===== src/rtl/dmem_access_ctrl_if.sv =====
// Bundle of pipeline-request, cache and snoop signals seen by the data-memory access controller.
// The slave modport is the controller's view; master is the pipeline/cache side.
interface dmem_access_ctrl_if #(
   parameter int DATA_W = 32,
   parameter int ADDR_W = 32
);
   logic              req_ren;
   logic              req_wen;
   logic              req_atomic;
   logic              req_halt;
   logic [ADDR_W-1:0] req_addr;
   logic [DATA_W-1:0] req_wdata;
   logic              pipe_advance;
   logic              dhit;
   logic [DATA_W-1:0] dmemload;
   logic              snoop_inv;
   logic [ADDR_W-1:0] snoop_addr;
   logic              dmemREN;
   logic              dmemWEN;
   logic              datomic;
   logic [ADDR_W-1:0] dmemaddr;
   logic [DATA_W-1:0] dmemstore;
   logic              pipe_enable;
   logic [DATA_W-1:0] rdata;
   logic              link_valid;
   logic [ADDR_W-1:0] link_addr;

   modport slave (
      input  req_ren, req_wen, req_atomic, req_halt, req_addr, req_wdata,
             pipe_advance, dhit, dmemload, snoop_inv, snoop_addr,
      output dmemREN, dmemWEN, datomic, dmemaddr, dmemstore,
             pipe_enable, rdata, link_valid, link_addr
   );

   modport master (
      output req_ren, req_wen, req_atomic, req_halt, req_addr, req_wdata,
             pipe_advance, dhit, dmemload, snoop_inv, snoop_addr,
      input  dmemREN, dmemWEN, datomic, dmemaddr, dmemstore,
             pipe_enable, rdata, link_valid, link_addr
   );
endinterface


===== src/rtl/dmem_access_ctrl.sv =====
// Memory-stage cache access controller: one transaction per instruction, stall until dhit,
// load-data hold while the EX/MEM latch is frozen, and the LL/SC link register.
module dmem_access_ctrl #(
   parameter int DATA_W  = 32,
   parameter int ADDR_W  = 32,
   parameter int LINK_EN = 1
) (
   input logic               CLK,
   input logic               nRST,
   dmem_access_ctrl_if.slave bus
);

   localparam int   W    = $clog2(DATA_W / 8);
   localparam logic LINK = (LINK_EN != 0);

   typedef enum logic [1:0] {IDLE, BUSY, DONE} state_t;

   state_t            state, next_state;
   logic              ren, wen, atom;
   logic              pipe_en;
   logic              complete;
   logic [DATA_W-1:0] cdata;
   logic [DATA_W-1:0] hold;
   logic              link_q;
   logic [ADDR_W-1:0] link_addr_q;

   logic req, is_ll, is_sc, is_st, sc_ok;

   // Word-granular compare: byte-offset bits are shifted out so they never matter.
   function automatic logic match(input logic [ADDR_W-1:0] a, input logic [ADDR_W-1:0] b);
      return ((a ^ b) >> W) == '0;
   endfunction

   assign req   = (bus.req_ren | bus.req_wen) & ~bus.req_halt;
   assign is_ll = LINK & bus.req_ren & bus.req_atomic;
   assign is_sc = LINK & bus.req_wen & bus.req_atomic;
   assign is_st = bus.req_wen & ~is_sc;
   assign sc_ok = link_q & match(bus.req_addr, link_addr_q)
                  & ~(bus.snoop_inv & match(bus.snoop_addr, link_addr_q));

   always_comb begin
      next_state = state;
      ren        = 1'b0;
      wen        = 1'b0;
      atom       = 1'b0;
      pipe_en    = 1'b1;
      complete   = 1'b0;
      cdata      = hold;
      case (state)
         IDLE: begin
            if (req) begin
               if (is_sc && !sc_ok) begin
                  complete = 1'b1;
                  cdata    = '0;
               end else begin
                  ren  = bus.req_ren;
                  wen  = bus.req_wen;
                  atom = bus.req_atomic & LINK;
                  if (bus.dhit) begin
                     complete = 1'b1;
                     cdata    = is_sc ? DATA_W'(1) : bus.dmemload;
                  end else begin
                     next_state = BUSY;
                     pipe_en    = 1'b0;
                  end
               end
            end
         end
         BUSY: begin
            // An SC reaching BUSY already passed its link check and is committed.
            if (bus.req_halt) begin
               next_state = IDLE;
            end else begin
               ren  = bus.req_ren;
               wen  = bus.req_wen;
               atom = bus.req_atomic & LINK;
               if (bus.dhit) begin
                  complete = 1'b1;
                  cdata    = is_sc ? DATA_W'(1) : bus.dmemload;
               end else begin
                  pipe_en = 1'b0;
               end
            end
         end
         DONE: begin
            if (bus.pipe_advance) next_state = IDLE;
         end
         default: next_state = IDLE;
      endcase
      if (complete) next_state = bus.pipe_advance ? IDLE : DONE;
   end

   always_ff @(posedge CLK) begin
      if (!nRST) begin
         state       <= IDLE;
         hold        <= '0;
         link_q      <= 1'b0;
         link_addr_q <= '0;
      end else begin
         state <= next_state;
         if (complete) hold <= cdata;
         // Link priority: LL set > SC success > matching plain store > matching snoop.
         if (complete && is_ll) begin
            link_q      <= 1'b1;
            link_addr_q <= bus.req_addr;
         end else if (complete && is_sc && wen) begin
            link_q <= 1'b0;
         end else if (complete && is_st && match(bus.req_addr, link_addr_q)) begin
            link_q <= 1'b0;
         end else if (bus.snoop_inv && match(bus.snoop_addr, link_addr_q)) begin
            link_q <= 1'b0;
         end
      end
   end

   assign bus.dmemREN     = ren;
   assign bus.dmemWEN     = wen;
   assign bus.datomic     = atom;
   assign bus.dmemaddr    = bus.req_addr;
   assign bus.dmemstore   = bus.req_wdata;
   assign bus.pipe_enable = pipe_en;
   assign bus.rdata       = complete ? cdata : hold;
   assign bus.link_valid  = link_q & LINK;
   assign bus.link_addr   = link_addr_q;

endmodule

===== src/flat_wrapper.sv =====
// flat-port wrapper written by rule: the top's interface ports become plain ports
module dmem_access_ctrl_flat 
#(
   parameter int DATA_W  = 32,
   parameter int ADDR_W  = 32,
   parameter int LINK_EN = 1
)
  (CLK, nRST, bus_req_ren, bus_req_wen, bus_req_atomic, bus_req_halt, bus_req_addr, bus_req_wdata, bus_pipe_advance, bus_dhit, bus_dmemload, bus_snoop_inv, bus_snoop_addr, bus_dmemREN, bus_dmemWEN, bus_datomic, bus_dmemaddr, bus_dmemstore, bus_pipe_enable, bus_rdata, bus_link_valid, bus_link_addr);
  dmem_access_ctrl_if #(.DATA_W(DATA_W), .ADDR_W(ADDR_W)) bus_i ();
  input logic CLK;
  input logic nRST;
  input wire logic [$bits(bus_i.req_ren)-1:0] bus_req_ren;
  input wire logic [$bits(bus_i.req_wen)-1:0] bus_req_wen;
  input wire logic [$bits(bus_i.req_atomic)-1:0] bus_req_atomic;
  input wire logic [$bits(bus_i.req_halt)-1:0] bus_req_halt;
  input wire logic [$bits(bus_i.req_addr)-1:0] bus_req_addr;
  input wire logic [$bits(bus_i.req_wdata)-1:0] bus_req_wdata;
  input wire logic [$bits(bus_i.pipe_advance)-1:0] bus_pipe_advance;
  input wire logic [$bits(bus_i.dhit)-1:0] bus_dhit;
  input wire logic [$bits(bus_i.dmemload)-1:0] bus_dmemload;
  input wire logic [$bits(bus_i.snoop_inv)-1:0] bus_snoop_inv;
  input wire logic [$bits(bus_i.snoop_addr)-1:0] bus_snoop_addr;
  output wire logic [$bits(bus_i.dmemREN)-1:0] bus_dmemREN;
  output wire logic [$bits(bus_i.dmemWEN)-1:0] bus_dmemWEN;
  output wire logic [$bits(bus_i.datomic)-1:0] bus_datomic;
  output wire logic [$bits(bus_i.dmemaddr)-1:0] bus_dmemaddr;
  output wire logic [$bits(bus_i.dmemstore)-1:0] bus_dmemstore;
  output wire logic [$bits(bus_i.pipe_enable)-1:0] bus_pipe_enable;
  output wire logic [$bits(bus_i.rdata)-1:0] bus_rdata;
  output wire logic [$bits(bus_i.link_valid)-1:0] bus_link_valid;
  output wire logic [$bits(bus_i.link_addr)-1:0] bus_link_addr;
  assign bus_i.req_ren = bus_req_ren;
  assign bus_i.req_wen = bus_req_wen;
  assign bus_i.req_atomic = bus_req_atomic;
  assign bus_i.req_halt = bus_req_halt;
  assign bus_i.req_addr = bus_req_addr;
  assign bus_i.req_wdata = bus_req_wdata;
  assign bus_i.pipe_advance = bus_pipe_advance;
  assign bus_i.dhit = bus_dhit;
  assign bus_i.dmemload = bus_dmemload;
  assign bus_i.snoop_inv = bus_snoop_inv;
  assign bus_i.snoop_addr = bus_snoop_addr;
  assign bus_dmemREN = bus_i.dmemREN;
  assign bus_dmemWEN = bus_i.dmemWEN;
  assign bus_datomic = bus_i.datomic;
  assign bus_dmemaddr = bus_i.dmemaddr;
  assign bus_dmemstore = bus_i.dmemstore;
  assign bus_pipe_enable = bus_i.pipe_enable;
  assign bus_rdata = bus_i.rdata;
  assign bus_link_valid = bus_i.link_valid;
  assign bus_link_addr = bus_i.link_addr;
  dmem_access_ctrl #(.DATA_W(DATA_W), .ADDR_W(ADDR_W), .LINK_EN(LINK_EN)) u_core (.CLK(CLK), .nRST(nRST), .bus(bus_i));
endmodule

===== config.mk =====
export PLATFORM = ihp-sg13g2
export DESIGN_NAME = dmem_access_ctrl_flat
export DESIGN_NICKNAME = d
export VERILOG_FILES = /design/src/rtl/dmem_access_ctrl_if.sv /design/src/rtl/dmem_access_ctrl.sv /design/src/flat_wrapper.sv
export SDC_FILE = /design/constraint.sdc
export NUM_CORES = 1
export LEC_CHECK = 0
export ABC_CLOCK_PERIOD_IN_PS = 3610
export BUFFER_PORTS_ARGS = -buffer_cell sg13g2_buf_2
export CORE_ASPECT_RATIO = 0.9
export CORE_MARGIN = 20
export CORE_UTILIZATION = 52
export CTS_CLUSTER_SIZE = 8
export DETAILED_ROUTE_END_ITERATION = 12
export PLACE_DENSITY_LB_ADDON = 0.1
export SYNTH_ARGS = -nofsm -noshare
export SYNTH_HDL_FRONTEND = slang
export SYNTH_SLANG_ARGS = --single-unit
export TNS_END_PERCENT = 20

===== constraint.sdc =====
create_clock -name CLK -period 3.61 [get_ports CLK]
set_input_delay 0.361 -clock CLK [delete_from_list [all_inputs] [get_ports CLK]]
set_output_delay 0.361 -clock CLK [all_outputs]
set_load 0.1 [all_outputs]

---- Yosys cells after proc, flatten, opt, wreduce, memory -nomap -nowiden ----
Index checks and enable logic that the tools add are counted.
storage, ports and cells
  bits in registers ....................... 67
  input bits .............................. 137
  output and inout bits ................... 133
  logic and storage cells ................. 76
cells by class
  equal/unequal tests ..................... 7
  mux-type cells .......................... 39
  bitwise operators ....................... 13
  reductions and logical operators ........ 13
operator list
  kind                                                                      count
  32-bit two-way mux                                                        6
  32-bit zero test                                                          2
  32-bit case mux with 2 select lines                                       1
  32-bit XOR                                                                2
  1-bit two-way mux                                                         19
  2-bit two-way mux                                                         7
  3-bit by 2-bit inequality test with 1-bit output (second input constant)  4
  1-bit case mux with 2 select lines                                        5
  1-bit bitwise AND                                                         7
  1-bit logical AND                                                         7
  2-bit case mux with 3 select lines                                        1
  5-bit AND reduction                                                       1
  4-bit nonzero test                                                        1
  3-bit by 1-bit inequality test with 1-bit output (second input constant)  1
  1-bit inverter                                                            3
  2-bit by 1-bit == test with 1-bit output (second input constant)          1
  2-bit == test (second input constant)                                     1
  2-bit zero test                                                           1
  1-bit zero test                                                           1
  1-bit OR                                                                  1

---- Logic depth before layout (Yosys ltp) ----
Gate-level depths: netlist of the first run.
  depth after elaboration ................. 15
  gate-level depth with buffers ........... 10
  depth with buffers taken out ............ 7

---- Least setup slack after synthesis of the first run ----
Ideal clock, no wire load.
  path type ............................... reg-to-output
  start point ............................. register u_core.link_addr_q[14] (netlist: u_core.bus.link_addr[14])
  end point ............................... output port bus_pipe_enable
  data arrival time ....................... 2099 ps
  data required time ...................... 3249 ps
  slack ................................... 1150 ps
  stages on the path, launching flop included .. 9
  path buffers ............................ 2
  path through ............................ dfrbpq_1 xor2_1 nor4_1 and4_1 nand4_1 o21ai_1 buf_2 buf_8 nand3_1
between the ends
  longest elaborated chain between the ends .. 10
  elaborated cells on any way between the ends .. 13
  those cells by class .................... mux: 3; bitwise: 6; reduce/logical: 4
ends and longest elaborated chain
  what                                    line                     source
  start: declaration                      dmem_access_ctrl.sv:25   logic [ADDR_W-1:0] link_addr_q;
  start signal: assignment                dmem_access_ctrl.sv:105  link_addr_q <= bus.req_addr;
  32-bit XOR                              dmem_access_ctrl.sv:31   return ((a ^ b) >> W) == '0;
  32-bit zero test                        dmem_access_ctrl.sv:31
  1-bit bitwise AND                       dmem_access_ctrl.sv:39   & ~(bus.snoop_inv & match(bus.snoop_addr, link_addr_q));
  1-bit inverter                          dmem_access_ctrl.sv:39
  1-bit bitwise AND (*)                   dmem_access_ctrl.sv:39
  1-bit zero test (*)                     dmem_access_ctrl.sv:52   if (is_sc && !sc_ok) begin
  1-bit logical AND (*)                   dmem_access_ctrl.sv:52
  1-bit two-way mux (*)                   dmem_access_ctrl.sv:52
  1-bit two-way mux (*)                   dmem_access_ctrl.sv:51   if (req) begin
  1-bit case mux with 2 select lines (*)  dmem_access_ctrl.sv:49   case (state)
  end: declaration                        flat_wrapper.sv:28       output wire logic [$bits(bus_i.pipe_enable)-1:0] bus_pipe_enable;
Mark *: on every way between the ends. The rest lies on a longest branch, timed or not.

---- Worst setup path after layout of the first run ----
  start point ............................. register u_core.link_addr_q[14] (netlist: u_core.bus.link_addr[14])
  end point ............................... output port bus_rdata[8]
between the ends
  longest elaborated chain between the ends .. 11
  elaborated cells on any way between the ends .. 17
  those cells by class .................... mux: 7; bitwise: 6; reduce/logical: 4
ends and longest elaborated chain
  what                                                                                       line                    source
  32-bit XOR                                                                                 dmem_access_ctrl.sv:31
  32-bit zero test                                                                           dmem_access_ctrl.sv:31
  1-bit bitwise AND                                                                          dmem_access_ctrl.sv:39
  1-bit inverter                                                                             dmem_access_ctrl.sv:39
  1-bit bitwise AND (*)                                                                      dmem_access_ctrl.sv:39
  1-bit zero test (*)                                                                        dmem_access_ctrl.sv:52
  1-bit logical AND (*)                                                                      dmem_access_ctrl.sv:52
  32-bit two-way mux or 1-bit two-way mux (tied branches)                                    dmem_access_ctrl.sv:52
  32-bit two-way mux or 1-bit two-way mux (tied branches)                                    dmem_access_ctrl.sv:51
  32-bit case mux with 2 select lines or 1-bit case mux with 2 select lines (tied branches)  dmem_access_ctrl.sv:49
  32-bit two-way mux (*)                                                                     -
  end: declaration                                                                           flat_wrapper.sv:29      output wire logic [$bits(bus_i.rdata)-1:0] bus_rdata;
Marks and branches as above.

==> key figures, run 1 <==
Critical path
  – R2R Setup Slk: 1.45 ns
  – FF-to-FF End: u_core.hold[10]
  – CP arrival: about 2.6 ns
  – Top delay family on crit path: buffers and inverters
  – Critical Path RT: 3.25 ns
  – Worst Reg2Reg Path Length in Cells: 10
  – Crit end category: primary output
  – CP Max Fanout: 8
  – Crit-path cells: xor2_1 -> nor4_1 -> and4_1 -> nand4_1 -> o21ai_1 -> buf_1 -> buf_2 -> buf_1 -> a221oi_1 -> inv_1 -> buf_2
  – R2R Path Start: u_core.bus.link_addr[14]
  – Critical Path Slowest Stage Cell: o21ai_1
  – Worst Setup Start Kind: register
  – CP Class: reg -> out
  – Max stage delay on crit path: 0.32 ns
  – Buffers & Inverters on Critical Path: 5

Timing
  – RSZ-0062 raised after global routing: no
  – Max-fanout violation count: 1
  – Fmax: 340.8 MHz
  – Final period utilization: roughly 81%
  – Setup_tns: 0 ns
  – Slew Limit Fails: 0
  – Setup Skew: 0.005213 ns
  – Hold Slack: 0.2018 ns
  – Hold Violations, Final: 0
  – Worst-Margin Slew: roughly 0.3 ns
  – Finish-stage setup viols: 0
  – Tmin final: around 2.9 ns
  – Slew headroom: 87.91%

Drt
  – Total wire length: 22780 um
  – Via/cell ratio: approximately 5.6
  – Max layer used: Metal5
  – DR WL/cell: roughly 27 um
  – WL Metal4: 805 um
  – Via Count: 4732
  – Routed Antenna Nets: 0
  – DRT iter0 DRCs: about 350
  – Remaining routing DRC violations: 0
  – Wire length on Metal2: 11650 um
  – Routed wl Metal3: 10220 um
  – Drt first pass iters: 5

Final layout
  – Final cell count without fillers: 851
  – Synth-to-layout area growth: 26.71%
  – Share of cells above drive strength 1: 26.67%
  – Number of nets in the layout: 977
  – N_diodes: 0

Min path
  – Worst Hold Path EP: u_core.state[1]
  – Worst hold path class: in -> reg
  – Hold Path Cell Cnt: 3
  – Hold Path Origin: bus_pipe_advance

CTS
  – Clock slew at reported path FFs: 0.03 ns
  – CTS sink count: 67
  – Root Buffer: buf_4
  – Hold buffers post-CTS: 0
  – Worst-case clock buffer depth: 2
  – # H-tree levels: 4
  – CTS tree: built
  – Clock latency on the worst-skew pair: 0.34 ns
  – Post_cts resized: 0
  – Setup Fix Bufs, Post-CTS: 0
  – Num CTS Buffers: 17

Logic synthesis
  – Main combinational cell family by area after synthesis: simple AND/OR/NAND/NOR gates
  – Avg Synthesized Cell Area: 13.96 sq um
  – Yosys reg bits: 67
  – Synth unique cells: 30
  – Synthesized instance count: 609
  – Synth top area share: between 30 and 40%
  – Top-count cell post-synth: buf_1
  – Compound-Gate Fraction of Synth Area: 13.56%
  – YS warnings: 1
  – Synth Flop Type: dfrbpq_1
  – Synth cell count leaders: 91 x buf_1, 69 x o21ai_1, 67 x dfrbpq_1
  – Register area share after synthesis: between 30% and 40%
  – Area leader, netlist: dfrbpq_1
  – XOR/XNOR Fraction of Synth Area: 10.42%
  – Mux share of post-synthesis cell area: 0%
  – Mapped Area: between 0.008 and 0.009 sq mm
  – Leading post-synthesis cells by cell area: dfrbpq_1 39%, buf_1 7.8%, o21ai_1 7.4%
  – Simple-gate share of the synthesized area: 25.02%

Power and ir drop
  – Int Pwr: between 1.5 and 2 mW
  – Peak supply drop: approximately 5300 uV
  – Sequential group share of total power: 50.4%
  – Clock power share: 27.5%
  – Comb pwr share: 22.1%
  – Sw power: 0.5870 mW
  – LEAKAGE: 366.9 nW
  – Switching Fraction: 28.03%
  – Pwr dens: 194.5 mW/mm^2

Placed design
  – I/O Buffers: 203
  – Placed Instances: 821
  – Final Wtd Congestion: 0.5970
  – Dpl hpwl: roughly 19000 um

Die
  – Initial core utilization: a little over half
  – Row count: 31
  – Area of the die: 0.02818 sq mm
  – I/O pin cnt: 270
  – Chip Width: 174.8 um
  – Core area: 0.01575 sq mm
  – Well tap count: 0
  – Chip height: 161.3 um

GRT
  – Largest net degree at the start of global routing: 17
  – Total grt overflow: 0
  – Initial antenna violation count: 0
  – Vias in the first global route: about 4900
  – First-pass GRT wire length: 34190 um
  – Global-route usage over all layers: 10.80%

Outcome
  – Failing checks: fanout limit
  – Status: finished with violations

Flow run
  – Max-cap check violation count: 0
[sequential cells by signal, indices dropped and copies added (netlist names)]
name	cells
u_core.hold	32
u_core.bus.link_addr	32
u_core.state	2
u_core.bus.link_valid	1
[power by group through the flow]
stage	Clock [mW]	Sequential [mW]	Combinational (mW)
CTS	0.587	1.06	0.461
detailed placement	0	1.07	0.460
floorplan	0	1.10	0.373
finish	0.576	1.06	0.463
global route	0.621	1.06	0.488
global placement	0	1.07	0.454
[worst max path at each step]
stage,start,endpoint,slack [ns],depth (start not counted)
floorplan,u_core.bus.link_addr[14],bus_pipe_enable,1.15,8
global placement,bus_req_addr[19],bus_rdata[8],0.89,12
detailed placement,bus_req_addr[4],bus_rdata[2],0.85,12
CTS,u_core.bus.link_addr[11],bus_rdata[2],0.65,11
global route,u_core.bus.link_addr[4],bus_rdata[8],0.43,11
finish,u_core.bus.link_addr[14],bus_rdata[8],0.68,11
[area by class of cell]
cell class | count | area (sq um)
clock buffers | 17 | 391.9
clock inverters | 13 | 70.76
fillers | 837 | 4981
inverters | 36 | 196.0
multi-input cells | 402 | 4164
flip-flops and latches | 67 | 3282
tie cells | 67 | 486.3
repair buffers | 249 | 2177
[cells by family (layout without fill, tap and decap cells)]
family | count (synthesis) | in the layout
AND/OR/NAND/NOR | 234 | 234
AO/OA/AOI/OAI | 107 | 107
flip-flops | 67 | 67
buffers and inverters | 139 | 315
other | 1 | 67
XOR/XNOR | 61 | 61
[through the flow]
| step | setup WS (ns) | power [mW] | area [sq um] | utilization [%] |
|---|---|---|---|---|
| after global routing | 0.4319 | 2.167 | 10770 | 68.38 |
| after detailed placement | 0.8475 | 1.527 | 10310 | 65.44 |
| after CTS | 0.6513 | 2.105 | 10770 | 68.38 |
| after global placement | 0.8908 | 1.520 | 10310 | 65.44 |
| after floorplan | 1.150 | 1.474 | 8978 | - |
| final | 0.6756 | 2.094 | 10770 | 68.38 |
[routing by layer]
| metal | GRT usage (%) | vias up |
|---|---|---|
| Metal5 | 0.09934 | - |
| Metal3 | 17.27 | 181 |
| Metal1 | - | 2435 |
| Metal4 | 0.5007 | 17 |
| Metal2 | 26.46 | 2099 |
[cell usage in the layout (no fill, tap or decap)]
cell,n
buf_2,204
o21ai_1,69
dfrbpq_1,67
tiehi,67
and2_1,65
inv_1,49
buf_1,45
nand2_1,42
nor2_1,37
xnor2_1,35
nor2b_1,33
a221oi_1,31
xor2_1,26
nand4_1,19
buf_8,16
nor4_1,10
nand3_1,5
nor4_2,5
nor3_1,4
nand2b_1,4
a21oi_1,3
or2_1,3
a21o_1,3
and4_1,2
or4_1,2
nor2_2,1
nand3b_1,1
and3_1,1
a22oi_1,1
buf_4,1
[worst register-to-register path, delay by kind of cell (launching register included)]
| family | cells | stage delay (ns) |
|---|---|---|
| AO/OA/AOI/OAI | 2 | 0.45 |
| AND/OR/NAND/NOR | 4 | 0.65 |
| flip-flops | 1 | 0.23 |
| XOR/XNOR | 1 | 0.16 |
| buffers and inverters | 3 | 0.55 |
Power figures use the tool's default switching activity.
==> run 2, diff against run 1 <==
--- a/config.mk
+++ b/config.mk
@@ -5,11 +5,11 @@
 export SDC_FILE = /design/constraint.sdc
 export NUM_CORES = 1
 export LEC_CHECK = 0
-export ABC_CLOCK_PERIOD_IN_PS = 3610
+export ABC_CLOCK_PERIOD_IN_PS = 2750
 export BUFFER_PORTS_ARGS = -buffer_cell sg13g2_buf_2
 export CORE_ASPECT_RATIO = 0.9
 export CORE_MARGIN = 20
-export CORE_UTILIZATION = 52
+export CORE_UTILIZATION = 48
 export CTS_CLUSTER_SIZE = 8
 export DETAILED_ROUTE_END_ITERATION = 12
 export PLACE_DENSITY_LB_ADDON = 0.1
==> constraint.sdc (replaced) <==
create_clock -name CLK -period 2.75 [get_ports CLK]
set_input_delay 0.275 -clock CLK [delete_from_list [all_inputs] [get_ports CLK]]
set_output_delay 0.275 -clock CLK [all_outputs]
set_load 0.1 [all_outputs]
==> key figures, run 2 (synthesis results as in run 1) <==
CTS
  – Hold buffers post-CTS: 0
  – # H-tree levels: 4
  – Num CTS Buffers: 17
  – Worst-case clock buffer depth: 2
  – Root Buffer: buf_8
  – Clock slew at reported path FFs: about 0.03 ns
  – Clock latency on the worst-skew pair: approximately 0.29 ns
  – CTS sink count: 67
  – CTS tree: built

Critical path
  – CP Class: reg -> out
  – CP Max Fanout: 8
  – Top delay family on crit path: simple AND/OR/NAND/NOR gates
  – Critical Path RT: 2.48 ns
  – Crit end category: primary output
  – Max stage delay on crit path: between 0.2 and 0.3 ns
  – Critical Path Slowest Stage Cell: nor4_1
  – Top cell by count, worst path: buf_1
  – Buffers & Inverters on Critical Path: 4
  – Worst Setup Start Kind: register
  – CP arrival: between 2 and 2.5 ns
  – Crit-path cells: xnor2_1 -> nand4_1 -> nor4_1 -> and2_1 -> o21ai_1 -> buf_1 -> buf_1 -> a221oi_1 -> inv_1 -> buf_2

Die
  – Row count: 32
  – I/O pin cnt: 270
  – Area of the die: 0.02997 sq mm
  – Initial core utilization: 50.30%
  – Well tap count: 0
  – Chip Width: 180.3 um
  – Core area: 0.01690 sq mm
  – Chip height: roughly 170 um

Timing
  – Hold Violations, Final: 0
  – Setup Skew: 0.006791 ns
  – Slew headroom: 82.57%
  – Finish-stage setup viols: 0
  – Tmin final: about 2.5 ns
  – Slew Limit Fails: 0
  – Worst-Margin Slew: around 0.44 ns
  – Final period utilization: 90.30%
  – RSZ-0062 raised after global routing: no
  – Setup ws final: 0.2666 ns
  – Max-fanout violation count: 1
  – Setup_tns: 0 ns
  – Fmax: around 400 MHz

Placed design
  – I/O Buffers: about 200
  – Pre-CTS setup slack: 0.3154 ns
  – Dpl hpwl: 19140 um
  – Placed Instances: 820
  – DP Area: 0.01030 sq mm
  – Final Wtd Congestion: 0.5965

Final layout
  – Final Cell Area: 0.01114 sq mm
  – Share of cells above drive strength 1: 26.76%
  – Number of nets in the layout: 978
  – Synth-to-layout area growth: 31.02%
  – Final cell count without fillers: 852
  – Commonest non-fill, non-tap cell in the layout: buf_2
  – N_diodes: 0
  – Most frequent cells in the layout: 205 x buf_2, 69 x o21ai_1, 67 x dfrbpq_1, 67 x tiehi, 65 x and2_1

Drt
  – Routed wl Metal3: 10540 um
  – Total wire length: 22910 um
  – WL Metal4: ~900 um
  – Wire length on Metal2: 11470 um
  – Remaining routing DRC violations: 0
  – Routed Antenna Nets: 0
  – DR WL/cell: 26.89 um
  – DRT iter0 DRCs: 285
  – Via Count: 4712
  – Via/cell ratio: 5.531
  – Drt first pass iters: 4

Flow run
  – Max-cap check violation count: 0

Power and ir drop
  – Pwr dens: 292.2 mW/mm^2
  – Total power draw: 3.254 mW
  – Peak supply drop: 3335 uV
  – LEAKAGE: around 420 nW

Outcome
  – Status: finished with violations
  – Failing checks: fanout limit

GRT
  – Global-route usage over all layers: 10.08%
  – Initial antenna violation count: 0
  – First-pass GRT wire length: 34430 um
  – Total grt overflow: 0
  – Vias in the first global route: around 5000
  – Largest net degree at the start of global routing: 17

Min path
  – Worst hold path class: in -> reg
[run 2: cell types whose count changed in the layout (fill, tap and decap cells not counted)]
cell,delta
buf_16,+16
buf_8,-15
buf_2,+1
buf_4,-1
[run 2: through the flow]
step	utilization [%]	hold slack, ns
final	65.90	0.1729
after detailed placement	60.95	0.2872
after global placement	60.95	0.2872
after floorplan	-	0.2764
after global routing	65.90	0.1777
after CTS	65.81	0.1706
[run 2: worst register-to-register path: stages (launching register included)]
cell      delay (ns)
dfrbpq_1        0.23
xnor2_1         0.22
nand4_1         0.17
nor4_1          0.22
nand2_1         0.13
a21oi_1         0.29
or2_1           0.20
buf_1           0.22
buf_1           0.24
o21ai_1         0.11
[run 2: area by class of cell]
type,count,area (sq um)
fillers,921,5761
multi-input cells,402,4164
flip-flops and latches,67,3282
repair buffers,250,2186
clock buffers,17,749.3
tie cells,67,486.3
inverters,36,196.0
clock inverters,13,70.76
[run 2: metal layers]
layer   vias to the layer above  GRT usage [%]  part of all wire (%)
Metal5                        -              0                     0
Metal4                        0         0.4471                   3.9
Metal3                      175          16.43                    46
Metal2                     2096          24.38                    50
Metal1                     2441              -                     -
[run 2: final timing paths]
kind / startpoint / endpoint / slack, ns / cells past startpoint
worst max-delay path: u_core.bus.link_addr[2] / bus_rdata[25] / 0.27 / 10
worst min register to register: u_core.bus.link_addr[1] / u_core.bus.link_addr[1] / 0.30 / 2
worst min-delay path: bus_pipe_advance / u_core.state[1] / 0.17 / 3
worst max register to register: u_core.bus.link_addr[18] / u_core.bus.link_addr[0] / 0.61 / 9
[run 2: repair_timing]
action | in CTS | in global routing
resized for setup | 0 | 0
setup buffers | 0 | 2
endpoints found under the setup margin | 0 | 25
[run 2: power breakdown]
part / switching, mW / internal [mW] / total, mW
Sequential: 0.0191 / 1.37 / 1.39
Combinational: 0.451 / 0.159 / 0.610
Clock: 0.371 / 0.883 / 1.25
Total: 0.842 / 2.41 / 3.25
